`config.mk`:
```
export PLATFORM = ihp-sg13g2
export DESIGN_NAME = mem_bus_responder_flat
export DESIGN_NICKNAME = d
export VERILOG_FILES = /design/src/rtl/mem_map_pkg.sv /design/src/rtl/mem_bus_responder_if.sv /design/src/rtl/addr_region_decode.sv /design/src/rtl/mem_bus_responder.sv /design/src/flat_wrapper.sv
export SDC_FILE = /design/constraint.sdc
export NUM_CORES = 1
export LEC_CHECK = 0
export BUFFER_PORTS_ARGS = -buffer_cell sg13g2_buf_2
export CAP_MARGIN = 20
export CORE_MARGIN = 20
export CORE_UTILIZATION = 40
export CTS_BUF_LIST = sg13g2_buf_16
export DETAILED_ROUTE_END_ITERATION = 8
export PLACE_DENSITY = 0.74
export SLEW_MARGIN = 20
export SYNTH_ARGS = -nofsm -noshare
export SYNTH_HDL_FRONTEND = slang
export SYNTH_SLANG_ARGS = --single-unit
```
`constraint.sdc`:
```
create_clock -name clk -period 2.2 [get_ports clk]
set_input_delay 0.22 -clock clk [delete_from_list [all_inputs] [get_ports clk]]
set_output_delay 0.22 -clock clk [all_outputs]
set_load 0.05 [all_outputs]
```
`src/rtl/mem_map_pkg.sv`:
```
// Address map constants, target codes and responder FSM states shared by
// the memory bus responder and its address decoder.
package mem_map_pkg;

    localparam int unsigned VGA_BASE = 32'd0;
    localparam int unsigned RAM_BASE = 32'd224000;
    localparam int unsigned RAM_END  = 32'd1272576;

    typedef enum logic [1:0] {
        TGT_NONE = 2'd0,
        TGT_RAM  = 2'd1,
        TGT_VGA  = 2'd2,
        TGT_ERR  = 2'd3
    } target_e;

    typedef enum logic [1:0] {
        IDLE = 2'd0,
        BUSY = 2'd1,
        RESP = 2'd2
    } state_e;

endpackage

```
`src/rtl/mem_bus_responder_if.sv`:
```
// CPU-side request/response bus and the generic device bus used for the RAM
// and VGA ports of the memory bus responder.
interface cpu_bus_if #(parameter int WORD_WIDTH = 32);
    logic                  req;
    logic                  we;
    logic [WORD_WIDTH-1:0] addr;
    logic [WORD_WIDTH-1:0] wdata;
    logic                  ready;
    logic                  resp_valid;
    logic [WORD_WIDTH-1:0] rdata;
    logic                  err;

    modport master (output req, we, addr, wdata,
                    input  ready, resp_valid, rdata, err);
    modport slave  (input  req, we, addr, wdata,
                    output ready, resp_valid, rdata, err);
endinterface

interface dev_bus_if #(parameter int WORD_WIDTH = 32);
    logic                  req;
    logic                  we;
    logic [WORD_WIDTH-1:0] addr;
    logic [WORD_WIDTH-1:0] wdata;
    logic                  ack;
    logic [WORD_WIDTH-1:0] rdata;

    modport master (output req, we, addr, wdata,
                    input  ack, rdata);
    modport slave  (input  req, we, addr, wdata,
                    output ack, rdata);
endinterface

```
`src/rtl/addr_region_decode.sv`:
```
// Combinational CPU address decode: selects the target device and produces
// the device-relative offset.
module addr_region_decode
    import mem_map_pkg::*;
#(
    parameter int WORD_WIDTH = 32
) (
    input  logic [WORD_WIDTH-1:0] addr,
    output logic [WORD_WIDTH-1:0] offset,
    output target_e               target
);

    localparam logic [WORD_WIDTH-1:0] RAM_LO = WORD_WIDTH'(RAM_BASE);
    localparam logic [WORD_WIDTH-1:0] RAM_HI = WORD_WIDTH'(RAM_END);

    // VGA sits at the bottom of the map, so its offset is the address itself.
    always_comb begin
        offset = '0;
        target = TGT_ERR;
        if (addr < RAM_LO) begin
            target = TGT_VGA;
            offset = addr;
        end else if (addr < RAM_HI) begin
            target = TGT_RAM;
            offset = addr - RAM_LO;
        end
    end

endmodule

```
`src/rtl/mem_bus_responder.sv`:
```
// Single-outstanding CPU bus responder: decodes each request to RAM or VGA,
// waits for the device ack (bounded by TIMEOUT) and returns one response.
module mem_bus_responder
    import mem_map_pkg::*;
#(
    parameter int WORD_WIDTH = 32,
    parameter int TIMEOUT    = 255
) (
    input  logic      clk,
    input  logic      rst,
    cpu_bus_if.slave  cpu,
    dev_bus_if.master ram,
    dev_bus_if.master vga
);

    localparam int                CNT_W    = (TIMEOUT < 2) ? 1 : $clog2(TIMEOUT);
    localparam logic [CNT_W-1:0]  CNT_LAST = CNT_W'(TIMEOUT - 1);

    state_e                  state;
    target_e                 tgt_q;
    logic                    we_q;
    logic [WORD_WIDTH-1:0]   offset_q;
    logic [WORD_WIDTH-1:0]   wdata_q;
    logic [WORD_WIDTH-1:0]   rdata_q;
    logic                    err_q;
    logic                    resp_valid_q;
    logic                    ram_req_q;
    logic                    vga_req_q;
    logic [CNT_W-1:0]        cnt_q;

    logic [WORD_WIDTH-1:0]   dec_offset;
    target_e                 dec_target;
    logic                    sel_ack;
    logic [WORD_WIDTH-1:0]   sel_rdata;

    addr_region_decode #(.WORD_WIDTH(WORD_WIDTH)) u_decode (
        .addr   (cpu.addr),
        .offset (dec_offset),
        .target (dec_target)
    );

    // Only the device selected at accept may complete the transaction.
    assign sel_ack   = (tgt_q == TGT_RAM) ? ram.ack   : (tgt_q == TGT_VGA) ? vga.ack : 1'b0;
    assign sel_rdata = (tgt_q == TGT_RAM) ? ram.rdata : vga.rdata;

    always_ff @(posedge clk or posedge rst) begin
        if (rst) begin
            state        <= IDLE;
            tgt_q        <= TGT_NONE;
            we_q         <= 1'b0;
            offset_q     <= '0;
            wdata_q      <= '0;
            rdata_q      <= '0;
            err_q        <= 1'b0;
            resp_valid_q <= 1'b0;
            ram_req_q    <= 1'b0;
            vga_req_q    <= 1'b0;
            cnt_q        <= '0;
        end else begin
            resp_valid_q <= 1'b0;
            case (state)
                IDLE: begin
                    if (cpu.req) begin
                        we_q     <= cpu.we;
                        wdata_q  <= cpu.wdata;
                        tgt_q    <= dec_target;
                        offset_q <= dec_offset;
                        cnt_q    <= '0;
                        if (dec_target == TGT_ERR) begin
                            state        <= RESP;
                            resp_valid_q <= 1'b1;
                            err_q        <= 1'b1;
                            rdata_q      <= '0;
                        end else begin
                            state     <= BUSY;
                            ram_req_q <= (dec_target == TGT_RAM);
                            vga_req_q <= (dec_target == TGT_VGA);
                        end
                    end
                end
                BUSY: begin
                    // An ack on the timeout edge still completes normally.
                    if (sel_ack) begin
                        state        <= RESP;
                        resp_valid_q <= 1'b1;
                        ram_req_q    <= 1'b0;
                        vga_req_q    <= 1'b0;
                        err_q        <= 1'b0;
                        rdata_q      <= we_q ? '0 : sel_rdata;
                    end else if (cnt_q == CNT_LAST) begin
                        state        <= RESP;
                        resp_valid_q <= 1'b1;
                        ram_req_q    <= 1'b0;
                        vga_req_q    <= 1'b0;
                        err_q        <= 1'b1;
                        rdata_q      <= '0;
                    end else begin
                        cnt_q <= cnt_q + 1'b1;
                    end
                end
                RESP: begin
                    state <= IDLE;
                end
                default: begin
                    state <= IDLE;
                end
            endcase
        end
    end

    assign cpu.ready      = (state == IDLE);
    assign cpu.resp_valid = resp_valid_q;
    assign cpu.rdata      = rdata_q;
    assign cpu.err        = err_q;

    assign ram.req   = ram_req_q;
    assign ram.we    = we_q;
    assign ram.addr  = offset_q;
    assign ram.wdata = wdata_q;

    assign vga.req   = vga_req_q;
    assign vga.we    = we_q;
    assign vga.addr  = offset_q;
    assign vga.wdata = wdata_q;

endmodule

```
`src/flat_wrapper.sv`:
```
// flat-port wrapper written by rule: the top's interface ports become plain ports
module mem_bus_responder_flat import mem_map_pkg::*;
#(
    parameter int WORD_WIDTH = 32,
    parameter int TIMEOUT    = 255
)
  (clk, rst, cpu_req, cpu_we, cpu_addr, cpu_wdata, cpu_ready, cpu_resp_valid, cpu_rdata, cpu_err, ram_req, ram_we, ram_addr, ram_wdata, ram_ack, ram_rdata, vga_req, vga_we, vga_addr, vga_wdata, vga_ack, vga_rdata);
  cpu_bus_if #(.WORD_WIDTH(WORD_WIDTH)) cpu_i ();
  dev_bus_if #(.WORD_WIDTH(WORD_WIDTH)) ram_i ();
  dev_bus_if #(.WORD_WIDTH(WORD_WIDTH)) vga_i ();
  input  logic clk;
  input  logic rst;
  input wire logic [$bits(cpu_i.req)-1:0] cpu_req;
  input wire logic [$bits(cpu_i.we)-1:0] cpu_we;
  input wire logic [$bits(cpu_i.addr)-1:0] cpu_addr;
  input wire logic [$bits(cpu_i.wdata)-1:0] cpu_wdata;
  output wire logic [$bits(cpu_i.ready)-1:0] cpu_ready;
  output wire logic [$bits(cpu_i.resp_valid)-1:0] cpu_resp_valid;
  output wire logic [$bits(cpu_i.rdata)-1:0] cpu_rdata;
  output wire logic [$bits(cpu_i.err)-1:0] cpu_err;
  output wire logic [$bits(ram_i.req)-1:0] ram_req;
  output wire logic [$bits(ram_i.we)-1:0] ram_we;
  output wire logic [$bits(ram_i.addr)-1:0] ram_addr;
  output wire logic [$bits(ram_i.wdata)-1:0] ram_wdata;
  input wire logic [$bits(ram_i.ack)-1:0] ram_ack;
  input wire logic [$bits(ram_i.rdata)-1:0] ram_rdata;
  output wire logic [$bits(vga_i.req)-1:0] vga_req;
  output wire logic [$bits(vga_i.we)-1:0] vga_we;
  output wire logic [$bits(vga_i.addr)-1:0] vga_addr;
  output wire logic [$bits(vga_i.wdata)-1:0] vga_wdata;
  input wire logic [$bits(vga_i.ack)-1:0] vga_ack;
  input wire logic [$bits(vga_i.rdata)-1:0] vga_rdata;
  assign cpu_i.req = cpu_req;
  assign cpu_i.we = cpu_we;
  assign cpu_i.addr = cpu_addr;
  assign cpu_i.wdata = cpu_wdata;
  assign cpu_ready = cpu_i.ready;
  assign cpu_resp_valid = cpu_i.resp_valid;
  assign cpu_rdata = cpu_i.rdata;
  assign cpu_err = cpu_i.err;
  assign ram_req = ram_i.req;
  assign ram_we = ram_i.we;
  assign ram_addr = ram_i.addr;
  assign ram_wdata = ram_i.wdata;
  assign ram_i.ack = ram_ack;
  assign ram_i.rdata = ram_rdata;
  assign vga_req = vga_i.req;
  assign vga_we = vga_i.we;
  assign vga_addr = vga_i.addr;
  assign vga_wdata = vga_i.wdata;
  assign vga_i.ack = vga_ack;
  assign vga_i.rdata = vga_rdata;
  mem_bus_responder #(.WORD_WIDTH(WORD_WIDTH), .TIMEOUT(TIMEOUT)) u_core (.clk(clk), .rst(rst), .cpu(cpu_i), .ram(ram_i), .vga(vga_i));
endmodule
```
==> reports/results.txt, run 1 <==
Setup repair after global routing left no endpoint under its margin. Synthesis handed over a netlist of 576 instances. The tools report the global placer's final weighted congestion as 0.631. The analysis attributes to net switching a power of 1.09 mW.

The number of antenna violations at the first check in global routing was 0. Dividing the detail-routed wire length by the instance count gives 28.6 µm. The buffer and inverter count on the worst path was 2. The worst setup path is launched from a flip-flop.

The delay of the slowest cell on the worst path is 260 ps. The worst setup path is of the reg -> reg kind. The initial detailed-routing violation count was 170; the proportion of layout cells with a drive suffix above 1 was 36.0%. The power per standard cell area came out at 406 nW/µm².

The signal on the critical path passes through nor2b_1 > nand3_1 > nor2_2 > or3_2 > buf_1 > buf_1 > a21o_1. The flow inserted 0 tap cells. In this run the most critical hold path is launched from cpu_addr[4]. By area the synthesized netlist is led by sg13g2_dfrbpq_1, sg13g2_nand2_1, sg13g2_buf_1. Wire segments on Metal3 add up to 12000 µm in the final route. Counting flops and latches in the post-synthesis netlist gives 101. The cell that appears most often on the critical path is sg13g2_buf_1. Counting the buffers created by CTS gives 17. The largest fanout on the critical path was 8.

The number of global-route vias before repair came out at 4707. The worst hold path belongs to the class in -> reg. After the last flow step, the layout net total stands at 965. Global routing used 8.05% of the available tracks across all layers. For this run, the leading register cell type out of synthesis is sg13g2_dfrbpq_1. The number of gates resized after CTS was 0.

After legalization and detailed placement, the total HPWL measured 20600 µm. The commonest cells after synthesis are sg13g2_nand2_1, sg13g2_dfrbpq_1, sg13g2_buf_1. The clock-pin slew reported for the worst setup and hold paths after clock tree synthesis works out to 30 ps. The arrival time of data at the critical path endpoint came out at 1720 ps. The kind of cell with the highest combined delay along the critical path is simple AND/OR/NAND/NOR gates. The final worst hold slack is 178 ps. The worst clock skew was 6.69 ps; the iteration count of the initial detailed-routing pass was 6. Worst slew margin relative to its limit: 85.3%. The number of setup buffers added after CTS is 0.

The worst-margin pin slew was 368 ps. Of the post-synthesis cell area, the dominant cell type holds 52.0%. The flow ran to the end, but the final reports show violations.

During placement, the flow inserted port buffers numbering 276. After layout, the worst setup slack is 581 ps. The H-tree was split into 4 levels.

For the worst setup path, the data required time is 2300 ps. The run gives 0 as the max capacitance violation total. In the routed design, unresolved DRC markers number 0.

The tools report the startpoint of the most critical setup path as u_core.state[0]. The slowest stage of the critical path is the sg13g2_dfrbpq_1 cell. The Metal2 routed wirelength after detailed routing was 11900 µm; the count of endpoints failing hold in the final timing report was 0. The die covers 37700 µm². The worst-case IR drop observed on VDD is 8340 µV.

The count of clock tree sinks came out at 101. Among all cell types in the netlist, the one instantiated most often is sg13g2_nand2_1. The total congestion overflow is 0. Wire segments on Metal4 add up to 129 µm in the final route.

The number of distinct library cell variants in the gate-level netlist after synthesis is 32. The logs give 0 for the antenna cell count and 618 MHz for the timing-limited maximum frequency. Average vias per placed instance: 5.38. TritonCTS built the clock tree. The final count of negative-setup-slack endpoints was 0. The number of I/O pins is 301.

The tools report the kind of end point of the critical path as a flip-flop. In this run the clock root is driven by a sg13g2_buf_16. Adding up every negative setup slack in the final design gives 0 ps. The core region is 23200 µm². The startpoint identified for the worst register-to-register timing path is u_core.state[0].

The standard-cell row count was 40. The logs give 762 nW for the standby leakage power and 40.9% for the initial cell density of the core. The ratio of final minimum period to clock period was 73.6%; the warning count from the yosys run was 1.

The routed via count was 4518; the number of pins exceeding their max-slew limit in the final report was 0. The run gives 0 as the number of routed nets with antenna violations. The cell taking the most area after synthesis was sg13g2_dfrbpq_1.

For the clock network power share, the log shows 33.0%. The worst slack at placement is 502 ps, and the time the worst path needs with I/O delays and setup is 1620 ps. The area growth from synthesis to layout is 30.5%.

The clock passes through at most 2 buffers. Summed over all layers, the routed wires come to 24000 µm. The logs give 52.0% for the part of the Yosys area used for sequential elements and 52.1% for the sequential share of power. Number of fill cells in the layout: 1300. The max-fanout violation count was 1. For the internal power component, the log shows 3.95 mW. The number of hold buffers added after CTS was 0. The tools report the pin count of the biggest net entering global routing as 17. Measured along the x axis, the die boundary spans 194 µm. The first global-routing pass estimated 33800 µm of wire. Net switching is 21.6% of the power. The later pin in the worst-skew pair is clocked with a latency of 210 ps.

The share of total power dissipated in combinational logic is 15.0%. The die is 194 µm tall. The checks that failed: fanout limit. After synthesis, the mean cell area works out to 16.5 µm². The cell area after synthesis came out at 9510 µm².
-- worst min-delay path, cell delays in order --
cell and delay [ps]:
sg13g2_buf_2 60, sg13g2_nand2_1 30, sg13g2_o21ai_1 50
-- kinds of logic after synthesis --
logic type	synth area share (%)
multiplexers	6.68
flip-flops	52.0
XOR/XNOR	1.22
other	0.0763
AO/OA/AOI/OAI	14.3
AND/OR/NAND/NOR	14.0
buffers and inverters	11.7
-- flip-flops by register name, indices dropped and copies added, names as in the netlist --
name	count
u_core.ram.wdata	32
u_core.ram.req	1
u_core.cpu.err	1
u_core.vga.req	1
u_core.state	2
u_core.ram.addr	20
u_core.cpu.rdata	32
u_core.ram.we	1
u_core.cnt_q	8
u_core.tgt_q	2
u_core.cpu.resp_valid	1
-- power groups by stage --
stage	Sequential, mW	Combinational [mW]	Clock [mW]
after global placement	2.64	0.752	0
after floorplan	2.79	0.398	0
final	2.62	0.754	1.66
after detailed placement	2.64	0.757	0
after global routing	2.63	0.794	1.75
after CTS	2.63	0.758	1.69
-- stage by stage --
stage | utilization (%) | std cells | total power [mW] | cell area, µm²
6_report | 53.4 | 840 | 5.04 | 12400
5_1_grt | 53.4 | 840 | 5.17 | 12400
4_1_cts | 53.4 | 840 | 5.07 | 12400
3_5_place_dp | 49.8 | 812 | 3.40 | 11600
3_3_place_gp | 49.8 | 812 | 3.39 | 11600
2_1_floorplan | - | 599 | 3.19 | 9680
-- placed cells by master, fill, tap and decap left out, types with 3 or more instances in the layout --
master           count
sg13g2_nand4_1       5
sg13g2_nor4_1        3
sg13g2_o21ai_1      44
sg13g2_nand2b_1      5
sg13g2_tielo        24
sg13g2_buf_1        47
sg13g2_inv_1        33
sg13g2_xnor2_1       6
sg13g2_nand3_1       9
sg13g2_a22oi_1       7
sg13g2_dfrbpq_1    101
sg13g2_and3_1        6
sg13g2_nor2_1       11
sg13g2_mux2_1       35
sg13g2_nor3_1        3
sg13g2_buf_16       17
sg13g2_a21o_1       35
sg13g2_nor2b_1       3
sg13g2_buf_2       279
sg13g2_and2_1        5
sg13g2_a21oi_1      42
sg13g2_nand2_1     106
-- layer usage --
metal	vias to the layer above	global-route usage, %	share of wire [%]
Metal1	2422	-	-
Metal2	2055	18.7	49
Metal3	39	14.0	50
Metal4	2	0	0.54
Metal5	-	0	0.058
-- final timing paths --
check                                        to  slack [ps]  depth (start not counted)
min in group asynchronous  u_core.ram.wdata[21]         360                          2
max                        u_core.cpu.rdata[23]         580                          7
min                          u_core.ram.addr[4]         180                          3
max in group asynchronous    u_core.ram.addr[9]        1260                          5
max reg2reg                u_core.cpu.rdata[23]         580                          7
min reg2reg                     u_core.cnt_q[7]         300                          2
-- cell type report --
| class | count | area (µm²) | area share [%] |
|---|---|---|---|
| clock buffer | 17 | 771 | 6.22 |
| clock inverter | 11 | 59.9 | 0.483 |
| sequential | 101 | 4950 | 39.9 |
| multi-input combinational | 338 | 3440 | 27.7 |
| timing repair buffer | 327 | 2900 | 23.3 |
| inverter | 22 | 120 | 0.965 |
| tie | 24 | 174 | 1.40 |
Note: power is estimated with default switching activity, not from simulation.
==> run 2: changes to the inputs <==
--- a/config.mk
+++ b/config.mk
@@ -11,7 +11,7 @@
 export CORE_UTILIZATION = 40
 export CTS_BUF_LIST = sg13g2_buf_16
 export DETAILED_ROUTE_END_ITERATION = 8
-export PLACE_DENSITY = 0.74
+export PLACE_DENSITY = 0.71
 export SLEW_MARGIN = 20
 export SYNTH_ARGS = -nofsm -noshare
 export SYNTH_HDL_FRONTEND = slang
==> constraint.sdc (replaced) <==
create_clock -name clk -period 1.65 [get_ports clk]
set_input_delay 0.165 -clock clk [delete_from_list [all_inputs] [get_ports clk]]
set_output_delay 0.165 -clock clk [all_outputs]
set_load 0.05 [all_outputs]
==> reports/results.txt, run 2 (synthesis gave the netlist of run 1 again) <==
The iteration count of the initial detailed-routing pass is 4 (-2). The worst hold path belongs to the class in -> reg. In this design, the largest share of critical-path delay is due to simple AND/OR/NAND/NOR gates. In this run the critical register-to-register path is captured at u_core.cpu.rdata[7].

The routed via count was 4471 (-1.0%); the data required time of the worst path was 1750 ps (-550 ps). For the H-tree depth, the log shows 4 (unchanged). The logs give 101 (unchanged) for the count of clock tree sinks and 0 (unchanged) for the count of hold buffers inserted by post-cts repair. The number of pins exceeding their max-slew limit in the final report came out at 0 (unchanged). The DRC violations left was 0 (unchanged). For the internal power component, the log shows 5.27 mW (+33%). In the layout the commonest cells are sg13g2_buf_2, sg13g2_nand2_1, sg13g2_dfrbpq_1, sg13g2_buf_1, sg13g2_o21ai_1.

The overall routed net length is 23900 µm (-0.63%). Category of the most critical setup path: reg -> reg. Setup repair after global routing left no endpoint under its margin.

The logs give 17 (unchanged) for the pin count of the biggest net entering global routing and 40 (unchanged) for the standard-cell row count. Average vias per placed instance: 5.27 (-2.0%). The tools report the share of total power in combinational logic as 15.0% (about the same). The worst clock skew is 6.47 ps (-0.220 ps). The run gives 210 ps (about the same) as the clock insertion delay at the later pin of the skew report. The count of endpoints failing hold in the final timing report is 0 (unchanged), and the antenna cell count is 0 (unchanged). For the layout net count, the log shows 973 (+0.83%). The run finished, with violations left.

TritonCTS built the clock tree. The standby leakage power was 763 nW (about the same); the number of cells traversed by the worst register-to-register path was 6 (-1). Slowest cell on the critical path: sg13g2_dfrbpq_1.

The setup slack on the worst flop-to-flop path was 160 ps (-420 ps); the number of I/O pins was 301 (unchanged). The area enclosed by the die boundary came out at 37700 µm² (unchanged). The time the worst path needs with I/O delays and setup works out to 1490 ps (-127 ps). The tools report the number of global-route vias before repair as 4893 (+4.0%). The logs give 20300 µm (-1.3%) for the post-DP HPWL and 0.627 (-0.68%) for the global placer's final weighted congestion. The worst register-to-register path begins at u_core.state[0]. The final worst hold slack is 123 ps (-54.7 ps), and the timing-limited maximum frequency is 670 MHz (+8.5%). The final reports fail on fanout limit. The total clock buffers created by CTS was 17 (unchanged). The proportion of layout cells with a drive suffix above 1 is 36.7% (+0.72 points), and the max-fanout violation count is 1 (unchanged). The ratio of final minimum period to clock period is 90.4% (+17 points). The final core utilization is 53.8% (+0.34 points), and the width of the chip is 194 µm (unchanged). The library cell used most frequently in the layout, excluding fill and tap cells, is sg13g2_buf_2.

Worst-margin pin slew: 280 ps (-87.4 ps). The initial detailed-routing violation count came out at 110 (-35%). The buffer and inverter count on the worst path was 1 (-1); the total congestion overflow was 0 (unchanged). Vertical die dimension: 194 µm (unchanged).

Worst-case hold path end point: u_core.ram.addr[7]. For the worst slew margin relative to its limit, the log shows 88.8% (+3.5 points). The initial cell density of the core is 40.9% (unchanged).

The overall routing resource usage is 8.02% (-0.029 points), and the switching power is 1.47 mW (+35%). The number of input and output port buffers inserted is 276 (unchanged). The net switching fraction of the power is 21.8% (+0.22 points), and the number of tap instances is 0 (unchanged). For the max capacitance violation total, the log shows 0 (unchanged). The final count of negative-setup-slack endpoints came out at 0 (unchanged). Delay of the slowest cell on the worst path: 250 ps (about the same). The kind of end point of the critical path is a flip-flop. The number of cells traversed by the worst hold path was 3 (unchanged).

The area inside the core boundary was 23200 µm² (unchanged); the clock-pin slew reported for the worst setup and hold paths after clock tree synthesis was 30 ps (about the same). The number of antenna violations at the first check in global routing came out at 0 (unchanged). The root buffer cell chosen for the clock tree is sg13g2_buf_16. The run gives 2 (unchanged) as the maximum number of buffers from clock root to sink.

The startpoint kind of the worst setup timing path was a flip-flop. Clock network power share: 33.2% (+0.2 points). The largest fanout on the critical path was 8 (unchanged); the area growth from synthesis to final layout was 31.3%. The startpoint identified for the worst hold timing path is cpu_addr[7]. The number of routed nets with antenna violations was 0 (unchanged); the setup TNS was 0 ps (unchanged). The run gives 51.9% (-0.2 points) as the sequential share of power.

The wire length of the first global-routing pass is 34000 µm (+0.66%). The critical path goes through nor2b_1 > nand3_1 > nor2_2 > or3_2 > buf_1 > a21o_1. The arrival time of data at the critical path endpoint was 1590 ps (-130 ps); the routed length per instance was 28.2 µm (-1.6%). The worst voltage drop across the vdd grid is 7570 µV (-9.2%), and the power per standard cell area is 540 nW/µm² (+33%).
-- run 2: cell count changes in the layout (fill, tap and decap cells not counted), sizes merged --
| cell | before | now |
|---|---|---|
| buf | 344 | 352 |
-- run 2: worst register-to-register path: cells and delay by family (launching register included) --
| family | cells | stage delay (ps) |
|---|---|---|
| and+or+nand+nor | 4 | 800 |
| DFF | 1 | 250 |
| AOI/OAI and AO/OA | 1 | 150 |
| buffers and inverters | 1 | 190 |
-- run 2: final cells by class --
cell class                 count  area [µm²]
fill                        1282       10700
sequential                   101        4950
multi-input combinational    338        3440
timing repair buffer         335        2970
clock buffer                  17         771
tie                           24         174
inverter                      22         122
clock inverter                11        59.9
-- run 2: timing repair --
item	CTS	global route
hold endpoints to repair	0	0
setup endpoints to repair	0	1
setup buffers	0	0
resized for setup	0	1
-- run 2: worst max-delay path by stage --
stage                     from              endpoint  cells after the start  slack, ps
2_1_floorplan  u_core.state[0]   u_core.ram.wdata[0]                      7        150
3_3_place_gp   u_core.state[0]  u_core.cpu.rdata[26]                      7        160
3_5_place_dp       cpu_addr[8]   u_core.cpu.rdata[2]                      8        120
4_1_cts        u_core.state[0]  u_core.cpu.rdata[23]                      7        150
5_1_grt        u_core.state[0]   u_core.cpu.rdata[3]                      6         30
6_report       u_core.state[0]   u_core.cpu.rdata[7]                      6        160
-- run 2: power groups by stage --
stage	logic, mW	registers, mW	clock network (mW)
CTS	1.01	3.50	2.27
floorplan	0.531	3.71	0
finish	1.01	3.50	2.24
global route	1.06	3.51	2.36
detailed placement	1.01	3.52	0
global placement	1.00	3.52	0
-- run 2: metrics by stage --
step                power, mW  setup WS, ps  instances  cell area (µm²)
floorplan                4.24           154        599             9680
global placement         4.53           157        820            11600
CTS                      6.78           146        848            12500
detailed placement       4.54           116        820            11600
finish                   6.74           158        848            12500
global route             6.93          26.6        848            12500
-- run 2: metal layers --
metal / wire length (µm) / GRT usage [%] / part of all wire [%] / vias to the layer above
Metal5: 0 / 0 / 0 / -
Metal4: 107 / 0 / 0.45 / 0
Metal3: 12200 / 14.7 / 51 / 25
Metal2: 11600 / 17.6 / 48 / 2009
Metal1: - / - / - / 2437
